### src/rtl/mgt_01_fp_mul_pipe.sv
// rtl/mgt_01_fp_mul_pipe.sv - pipelined IEEE-754 multiplier (DAZ/FTZ, RNE; FP_MUL_RMODE_EN adds rm_i modes)
`timescale 1ns/1ps
module mgt_01_fp_mul_pipe #(
  parameter int EXP_W      = 8,
  parameter int MAN_W      = 23,
  parameter int MUL_STAGES = 2,
  parameter int TAG_W      = 4,
  localparam int FLEN      = 1 + EXP_W + MAN_W
) (
  input  logic             clk_i,
  input  logic             rst_i,
  input  logic             clk_en_i,
  input  logic             valid_i,
  output logic             ready_o,
  input  logic [FLEN-1:0]  operand_a_i,
  input  logic [FLEN-1:0]  operand_b_i,
  input  logic [TAG_W-1:0] tag_i,
`ifdef FP_MUL_RMODE_EN
  input  logic [2:0]       rm_i,
`endif
  output logic             valid_o,
  input  logic             ready_i,
  output logic [FLEN-1:0]  result_o,
  output logic [TAG_W-1:0] tag_o,
  output logic             overflow_o,
  output logic             underflow_o,
  output logic             inexact_o,
  output logic             invalid_op_o
);

  localparam int EW2  = EXP_W + 2;
  localparam int PW   = 2 * MAN_W + 2;
  localparam int BIAS = 2 ** (EXP_W - 1) - 1;
  localparam logic signed [EW2-1:0] EXP_MAX  = EW2'((2 ** EXP_W) - 1);
  localparam logic signed [EW2-1:0] EXP_ZERO = '0;
  localparam logic [FLEN-1:0] QNAN = {1'b0, {EXP_W{1'b1}}, 1'b1, {(MAN_W-1){1'b0}}};

  typedef struct packed {
    logic [TAG_W-1:0]       tag;
    logic                   sign;
    logic signed [EW2-1:0]  exp_sum;
    logic                   special;
    logic [FLEN-1:0]        spec_res;
    logic                   nv;
`ifdef FP_MUL_RMODE_EN
    logic [2:0]             rm;
`endif
  } side_t;

  logic             w_stall;
  logic [EXP_W-1:0] w_ea, w_eb;
  logic [MAN_W-1:0] w_ma, w_mb;
  logic             w_sign, w_za, w_zb, w_inf_a, w_inf_b, w_nan_a, w_nan_b, w_snan_a, w_snan_b;
  side_t            w_s1_side;

  assign w_stall  = ~clk_en_i | (valid_o & ~ready_i);
  assign ready_o  = ~w_stall;

  assign w_sign   = operand_a_i[FLEN-1] ^ operand_b_i[FLEN-1];
  assign w_ea     = operand_a_i[FLEN-2 -: EXP_W];
  assign w_eb     = operand_b_i[FLEN-2 -: EXP_W];
  assign w_ma     = operand_a_i[MAN_W-1:0];
  assign w_mb     = operand_b_i[MAN_W-1:0];
  // A zero exponent is zero regardless of the mantissa: subnormals are flushed on input.
  assign w_za     = (w_ea == '0);
  assign w_zb     = (w_eb == '0);
  assign w_inf_a  = (w_ea == '1) & (w_ma == '0);
  assign w_inf_b  = (w_eb == '1) & (w_mb == '0);
  assign w_nan_a  = (w_ea == '1) & (w_ma != '0);
  assign w_nan_b  = (w_eb == '1) & (w_mb != '0);
  assign w_snan_a = w_nan_a & ~w_ma[MAN_W-1];
  assign w_snan_b = w_nan_b & ~w_mb[MAN_W-1];

  always_comb begin
    w_s1_side         = '0;
    w_s1_side.tag     = tag_i;
    w_s1_side.sign    = w_sign;
    w_s1_side.exp_sum = EW2'({2'b00, w_ea}) + EW2'({2'b00, w_eb}) - EW2'(BIAS);
    w_s1_side.special = 1'b1;
    if (w_nan_a | w_nan_b) begin
      w_s1_side.spec_res = QNAN;
      w_s1_side.nv       = w_snan_a | w_snan_b;
    end else if ((w_inf_a & w_zb) | (w_za & w_inf_b)) begin
      w_s1_side.spec_res = QNAN;
      w_s1_side.nv       = 1'b1;
    end else if (w_inf_a | w_inf_b) begin
      w_s1_side.spec_res = {w_sign, {EXP_W{1'b1}}, {MAN_W{1'b0}}};
    end else if (w_za | w_zb) begin
      w_s1_side.spec_res = {w_sign, {(FLEN-1){1'b0}}};
    end else begin
      w_s1_side.special  = 1'b0;
    end
`ifdef FP_MUL_RMODE_EN
    w_s1_side.rm = rm_i;
`endif
  end

  logic                  r_s1_vld;
  side_t                 r_s1_side;
  logic [MAN_W:0]        r_s1_ma, r_s1_mb;
  logic [MUL_STAGES-1:0] r_p_vld;
  side_t                 r_p_side [MUL_STAGES];
  logic [PW-1:0]         r_p_prod [MUL_STAGES];
  logic                  r_vld, r_of, r_uf, r_nx, r_nv;
  logic [FLEN-1:0]       r_res;
  logic [TAG_W-1:0]      r_tag;

  side_t                 w_side;
  logic [PW-1:0]         w_prod;
  logic                  w_hi, w_g, w_r, w_s, w_inexact, w_inc, w_sat;
  logic [MAN_W-1:0]      w_mant;
  logic [MAN_W:0]        w_mant_r;
  logic signed [EW2-1:0] w_exp_n, w_exp_f;
  logic [FLEN-1:0]       w_res;
  logic                  w_of, w_uf, w_nx, w_nv;

  assign w_side = r_p_side[MUL_STAGES-1];
  assign w_prod = r_p_prod[MUL_STAGES-1];

  always_comb begin
    w_hi = w_prod[PW-1];
    // Product lies in [1,4); when >= 2 the window moves up one bit and the exponent gains one.
    if (w_hi) begin
      w_mant = w_prod[PW-2 -: MAN_W];
      w_g    = w_prod[MAN_W];
      w_r    = w_prod[MAN_W-1];
      w_s    = |w_prod[MAN_W-2:0];
    end else begin
      w_mant = w_prod[PW-3 -: MAN_W];
      w_g    = w_prod[MAN_W-1];
      w_r    = w_prod[MAN_W-2];
      w_s    = |w_prod[MAN_W-3:0];
    end
    w_exp_n   = w_side.exp_sum + EW2'(w_hi);
    w_inexact = w_g | w_r | w_s;
`ifdef FP_MUL_RMODE_EN
    case (w_side.rm)
      3'b001:  w_inc = 1'b0;
      3'b010:  w_inc = w_side.sign & w_inexact;
      3'b011:  w_inc = ~w_side.sign & w_inexact;
      3'b100:  w_inc = w_g;
      default: w_inc = w_g & (w_r | w_s | w_mant[0]);
    endcase
    w_sat = (w_side.rm == 3'b001) | ((w_side.rm == 3'b010) & ~w_side.sign) |
            ((w_side.rm == 3'b011) & w_side.sign);
`else
    w_inc = w_g & (w_r | w_s | w_mant[0]);
    w_sat = 1'b0;
`endif
    w_mant_r = {1'b0, w_mant} + (MAN_W+1)'(w_inc);
    w_exp_f  = w_exp_n + EW2'(w_mant_r[MAN_W]);

    w_res = '0;
    w_of  = 1'b0;
    w_uf  = 1'b0;
    w_nx  = 1'b0;
    w_nv  = 1'b0;
    if (w_side.special) begin
      w_res = w_side.spec_res;
      w_nv  = w_side.nv;
    end else if (w_exp_f >= EXP_MAX) begin
      w_of  = 1'b1;
      w_nx  = 1'b1;
      w_res = w_sat ? {w_side.sign, {(EXP_W-1){1'b1}}, 1'b0, {MAN_W{1'b1}}}
                    : {w_side.sign, {EXP_W{1'b1}}, {MAN_W{1'b0}}};
    end else if (w_exp_f <= EXP_ZERO) begin
      w_uf  = 1'b1;
      w_nx  = 1'b1;
      w_res = {w_side.sign, {(FLEN-1){1'b0}}};
    end else begin
      w_nx  = w_inexact;
      w_res = {w_side.sign, w_exp_f[EXP_W-1:0], w_mant_r[MAN_W-1:0]};
    end
  end

  always_ff @(posedge clk_i) begin
    if (rst_i) begin
      r_s1_vld  <= 1'b0;
      r_s1_side <= '0;
      r_s1_ma   <= '0;
      r_s1_mb   <= '0;
      for (int i = 0; i < MUL_STAGES; i++) begin
        r_p_vld[i]  <= 1'b0;
        r_p_side[i] <= '0;
        r_p_prod[i] <= '0;
      end
      r_vld <= 1'b0;
      r_res <= '0;
      r_tag <= '0;
      r_of  <= 1'b0;
      r_uf  <= 1'b0;
      r_nx  <= 1'b0;
      r_nv  <= 1'b0;
    end else if (!w_stall) begin
      r_s1_vld    <= valid_i;
      r_s1_side   <= w_s1_side;
      r_s1_ma     <= {1'b1, w_ma};
      r_s1_mb     <= {1'b1, w_mb};
      r_p_vld[0]  <= r_s1_vld;
      r_p_side[0] <= r_s1_side;
      r_p_prod[0] <= PW'(r_s1_ma) * PW'(r_s1_mb);
      for (int i = 1; i < MUL_STAGES; i++) begin
        r_p_vld[i]  <= r_p_vld[i-1];
        r_p_side[i] <= r_p_side[i-1];
        r_p_prod[i] <= r_p_prod[i-1];
      end
      r_vld <= r_p_vld[MUL_STAGES-1];
      if (r_p_vld[MUL_STAGES-1]) begin
        r_res <= w_res;
        r_tag <= w_side.tag;
        r_of  <= w_of;
        r_uf  <= w_uf;
        r_nx  <= w_nx;
        r_nv  <= w_nv;
      end
    end
  end

  assign valid_o      = r_vld;
  assign result_o     = r_res;
  assign tag_o        = r_tag;
  assign overflow_o   = r_of;
  assign underflow_o  = r_uf;
  assign inexact_o    = r_nx;
  assign invalid_op_o = r_nv;

endmodule

### config.mk
export PLATFORM = asap7
export DESIGN_NAME = mgt_01_fp_mul_pipe
export DESIGN_NICKNAME = d
export VERILOG_FILES = /design/src/rtl/mgt_01_fp_mul_pipe.sv
export SDC_FILE = /design/constraint.sdc
export NUM_CORES = 2
export LEC_CHECK = 0
export ABC_AREA = 1
export BUFFER_PORTS_ARGS = -buffer_cell BUFx2_ASAP7_75t_R
export CAP_MARGIN = 30
export CORE_UTILIZATION = 45
export CORNER = WC
export CTS_CLUSTER_DIAMETER = 50
export DETAILED_ROUTE_END_ITERATION = 10
export REMOVE_ABC_BUFFERS = 1
export SETUP_SLACK_MARGIN = 5.0
export SLEW_MARGIN = 30
export SYNTH_ARGS = -nofsm -noshare
export SYNTH_HDL_FRONTEND = slang
export SYNTH_SLANG_ARGS = --single-unit
### constraint.sdc
# times in ps, capacitances in fF
create_clock -name clk_i -period 1560 [get_ports clk_i]
set_input_delay 468 -clock clk_i [delete_from_list [all_inputs] [get_ports clk_i]]
set_output_delay 468 -clock clk_i [all_outputs]
set_load 2 [all_outputs]
# After elaboration in Yosys (flattened, before gate mapping)
# Memory sizes are Yosys's and may differ from the RTL's.
# Cells that the tools add are included.
# W data, S select, Z words.
# totals
regBits	141
mem_bits_rw	194
input_bits	73
word_cells	102
n_memories	2
# mem_list
memory	words	word_bits	read_ports	rd_clocked_by_memory_dff	write_ports	line	source
r_p_side	2	49	2	0	2	102	side_t r_p_side [MUL_STAGES];
r_p_prod	2	48	2	0	2	103	logic [PW-1:0] r_p_prod [MUL_STAGES];
# classes
addsub	5
multipliers	1
magnitude_cmp	2
eq_ne	2
mux	34
n_bitwise	30
n_reduce_logical	9
# ops
cell	count
$mux W32	4
$mux W49	2
$mux W48	2
$mux W31	2
$mul A24 B24 Y48	1
$logic_not A23 Y1	2
$reduce_bool A23 Y1	2
$mux W33	1
$add A23 B1 Y24	1
$mux W23	1
$mux W1	22
$reduce_or A22 Y1	1
$reduce_or A21 Y1	1
$add A10 B1 Y10	2
$eq A8 B8 Y1 const B	2
$logic_not A8 Y1	2
$or A1 B1 Y1	14
$and A1 B1 Y1	10
$ge A10 B9 Y1 const B	1
$le A10 B1 Y1 const B	1
$sub A9 B7 Y10 const B	1
$add A8 B8 Y9	1
$not A1 Y1	5
$reduce_and A2 Y1	1
$xor A1 B1 Y1	1

# Depth between registers and ports, before layout
# An unclocked memory read counts as a cell.
# depth
ltp_word	12
mapped_depth	31
ltp_nobuf	30

# Worst setup path after synthesis
# No wires, ideal clock.
# synth_timing
path_type	register to register
startpoint	register r_s1_mb[3]
endpoint	memory r_p_prod[0][33] (netlist bit)
setup_time_ps	28.9
arrival_time_ps	1287.7
required_time_ps	1531.1
slack_ps	243.4
path_stages_with_launch	28
path_buffers	2
period_less_slack_ps	1316.6
cell_sequence	DFFHQNx1 -> BUFx2 -> BUFx2 -> NOR2x1 -> FAx1 -> INVx1 -> FAx1 -> INVx1 -> FAx1 -> INVx1 -> FAx1 -> INVx1 -> FAx1 -> INVx1 -> FAx1 -> INVx1 -> FAx1 -> XOR2x2 -> AND2x2 -> AND3x1 -> INVx1 -> OAI21x1 -> AOI21x1 -> OAI21x1 -> AND3x1 -> NOR2x1 -> XNOR2x2 -> AO21x1
# synth_lines
element	line	source
start, declared	100	logic [MAN_W:0] r_s1_ma, r_s1_mb;
start signal, assigned	198	r_s1_mb <= {1'b1, w_mb};
end, declared	103	

==> metrics.md <==
| Metric | Value |
|---|---|
| M4 WL | `1080 um` |
| Total count of max-transition violations in the final report | `0` |
| Row count | `113` |
| Final net count | `4,355` |
| CP endpoint | `r_p_prod[0][39]$_SDFFCE_PN0P_` |
| Detailed-route via count | `27,900` |
| Measured slew at the worst slew-check pin | `219 ps` |
| Power after layout | `0.526 mW` |
| Worst setup SP type | `flop` |
| Path category of the worst min-delay check | `flop to flop` |
| RSZ-0062 raised after global routing | `no` |
| Antenna Cells | `0` |
| Post-synthesis sequential area ratio | `16.9%` |
| Cells on worst reg2reg path | `22` |
| Standard cell area after detailed placement | `435 um^2` |
| Worst setup slack for register-to-register paths | `138 ps` |
| Share of the synthesized area in the top cell type | `22.8%` |
| Result of the run | `completed` |
| Clock net sink count | `247` |
| Total of warnings raised by yosys | `1` |
| Most frequent standard cell in the layout excluding fill and tap cells | `INVx1_ASAP7_75t_R` |
| Count of state elements after synthesis | `247` |
| 1st-pass router iterations | `4` |
| Detailed-route vias per instance | `6.80` |
| Top-Level Pins | `115` |
| Endpoint arrival time on the critical path | `1515 ps` |
| DR DRC count | `0` |
| Area growth from synthesis to layout | `4.01%` |
| Syn Area/Cell | `0.112 um^2` |
| Total overflow reported by the global router | `0` |
| Number of endpoints with negative hold slack in the final report | `0` |
| Overall die height | `32.8 um` |
| Upper clock frequency limit | `0.703 GHz` |
| Worst Setup SP | `r_s1_mb[22]$_SDFFE_PP0N_` |
| Syn Inst Count | `3,789` |
| Required time of the critical path | `1653 ps` |
| Post-route ant nets | `0` |
| Initial Util | `45.4%` |
| Largest net degree at the start of global routing | `96` |
| Highest ir drop seen on vdd | `0.794 mV` |
| First-pass GRT wire length | `14,500 um` |
| Final period util | `91.2%` |
| Share of layout cells above drive strength 1 | `18.9%` |
| Total global routing track utilization | `10.5%` |
| Highest-count cells in the layout ignoring fill and taps | `INVx1_ASAP7_75t_R (1,036), NOR2x1_ASAP7_75t_R (636), FAx1_ASAP7_75t_R (476), DFFHQNx1_ASAP7_75t_R (205), XOR2x2_ASAP7_75t_R (194)` |
| Top cells by area, synth | `FAx1_ASAP7_75t_R (23%), DFFHQNx1_ASAP7_75t_R (17%), NOR2x1_ASAP7_75t_R (13%), INVx1_ASAP7_75t_R (11%), XOR2x2_ASAP7_75t_R (7.3%)` |
| Cell type with the highest aggregate area in the netlist | `FAx1_ASAP7_75t_R` |
| Post-DR wirelength/cell | `2.23 um` |
| Buffer depth of the longest clock path | `3` |
| M3 wire length | `4360 um` |
| # H-tree levels | `1` |
| Static Leakage | `5300 nW` |
| Final Critical Period | `1422 ps` |
| Gates resized, CTS repair | `0` |
| Die width | `32.8 um` |
| Root Buffer Master | `BUFx8_ASAP7_75t_R` |
| PortBufs | `114` |
| Clock transition at the registers of the reported paths | `24 ps` |
| Total wirelength of the detailed-routed design | `9150 um` |
| Buffers inserted during post-CTS setup optimization | `0` |
| Via count of the first global-routing pass | `26,200` |
| Core Area | `937 um^2` |
| Number of distinct library cell variants in the gate-level netlist after synthesis | `47` |
| Floorplan die area | `1070 um^2` |
| GP Congestion | `0.615` |
| Reg2reg end | `r_p_prod[0][39]$_SDFFCE_PN0P_` |
| Netlist area before placement | `426 um^2` |
| DPL Wire Length | `7600 um` |
| Setup-failing EPs final | `0` |
| TritonCTS clock tree | `done` |
| WL M2 | `3520 um` |
| Setup Skew | `14.2 ps` |
| Hold buffers post-CTS | `0` |
| Relative slew slack | `31.6%` |
| Crit path kind | `flop to flop` |
| Kind of end point of the critical path | `flop` |
| Largest driver fanout on the critical path | `12` |
| Areal power density over the cells | `1190 nW/um^2` |
| Number of buffers inserted during clock tree synthesis | `17` |
| Final Instance Area | `443 um^2` |
| Later-pin clock latency in the skew report | `129 ps` |
| Reg-to-reg critical path startpoint | `r_s1_mb[22]$_SDFFE_PP0N_` |
| Number of max-capacitance violations reported | `0` |
| Initial DRC Count | `666` |
==> worst min path at each step <==
stage                                       start                             to  depth (start not counted)
finish                 r_s1_side[43]$_SDFFE_PP0N_  r_p_side[0][43]$_SDFFCE_PN0P_                          1
global route           r_s1_side[43]$_SDFFE_PP0N_  r_p_side[0][43]$_SDFFCE_PN0P_                          1
CTS                    r_s1_side[43]$_SDFFE_PP0N_  r_p_side[0][43]$_SDFFCE_PN0P_                          1
detailed placement  r_p_prod[0][66]$_SDFFCE_PN0P_  r_p_prod[0][66]$_SDFFCE_PN0P_                          1
global placement    r_p_prod[0][51]$_SDFFCE_PN0P_  r_p_prod[0][51]$_SDFFCE_PN0P_                          1
floorplan           r_p_prod[0][50]$_SDFFCE_PN0P_  r_p_prod[0][50]$_SDFFCE_PN0P_                          1
==> routing by layer <==
layer  vias up  global-route usage (%)  part of all wire, %
M1       10100                       -                    -
M3        1641                    20.6                   48
M5           0                    1.38                  2.0
M2       16000                    26.5                   38
M6           0                       0                    0
M4         110                    2.91                   12
M7           -                       0                    0
==> critical path, cell delays in order, from the launching register on <==
cell                  delay, ps
DFFHQNx2_ASAP7_75t_R        144
INVx1_ASAP7_75t_R            72
NAND2x1_ASAP7_75t_R          46
FAx1_ASAP7_75t_R            105
FAx1_ASAP7_75t_R             84
INVx1_ASAP7_75t_R            33
FAx1_ASAP7_75t_R             80
INVx1_ASAP7_75t_R            37
FAx1_ASAP7_75t_R            102
INVx1_ASAP7_75t_R            44
FAx1_ASAP7_75t_R             64
INVx1_ASAP7_75t_R            30
FAx1_ASAP7_75t_R             86
INVx1_ASAP7_75t_R            29
FAx1_ASAP7_75t_R            106
XOR2x2_ASAP7_75t_R           73
AO21x1_ASAP7_75t_R           43
AO21x1_ASAP7_75t_R           41
AO21x1_ASAP7_75t_R           38
AOI21x1_ASAP7_75t_R          32
OAI21x1_ASAP7_75t_R          27
XOR2x2_ASAP7_75t_R           46
OAI22x1_ASAP7_75t_R          19
==> metrics by stage <==
stage | setup slack [ps] | cells | hold slack (ps) | TNS, ps | utilization [%]
floorplan | -339 | 3591 | 73.1 | -29679 | -
global placement | 152 | 4054 | 75.8 | 0 | 46.2
detailed placement | 141 | 4062 | 76.4 | 0 | 46.4
CTS | 136 | 4092 | 69.2 | 0 | 47.1
global route | 65.6 | 4100 | 72.1 | 0 | 47.2
finish | 138 | 4100 | 68.3 | 0 | 47.2
==> state kept, by name, summed over array words and instances (netlist names), 2 cells and up <==
name / count
r_p_prod: 96
r_p_side: 40
r_p_vld: 2
r_s1_ma: 24
r_s1_mb: 23
r_s1_side: 20
result_o: 32
tag_o: 4
==> cells by family (layout without fill, tap and decap cells) <==
kind of cell	Yosys count	in the layout	synth area share, %
flip-flops	247	247	16.9
AND/OR/NAND/NOR	1083	1083	23.1
buffers and inverters	1247	1275	14.4
adder cells (fa/ha/maj)	479	479	22.9
AO/OA/AOI/OAI	507	507	14.1
XOR/XNOR	226	226	8.53
==> Yosys cell counts, drive strengths merged <==
| cell type | instances |
|---|---|
| AO22 | 86 |
| DFFHQN | 247 |
| AOI221 | 8 |
| AOI22 | 1 |
| NOR2 | 643 |
| OR5 | 4 |
| XOR2 | 198 |
| XNOR2 | 28 |
| BUF | 198 |
| OAI21 | 66 |
| MAJ | 3 |
| NAND2 | 178 |
| AOI21 | 67 |
| OA211 | 5 |
| AND2 | 136 |
| AND4 | 8 |
| AND3 | 41 |
| OR4 | 15 |
| INV | 1049 |
| NAND3 | 13 |
| OA21 | 36 |
| OAI22 | 99 |
| OR3 | 21 |
| NOR3 | 2 |
| OR2 | 17 |
| AO221 | 1 |
| FA | 476 |
| AO32 | 22 |
| AND5 | 5 |
| AO21 | 116 |
==> where the power goes <==
part	internal, mW	switching, mW
combinational	0.0980	0.132
clock	0.0593	0.0562
sequential	0.164	0.0110
total	0.322	0.199
==> area by class of cell <==
class	count	area, um^2
inverters	1049	46.2
clock buffers	23	5.54
clock inverters	7	1.11
repair buffers	196	16.6
flip-flops and latches	247	72.7
fillers	5136	495
multi-input cells	2295	292
well taps	283	8.25
Note: power is estimated with default switching activity, not from simulation.
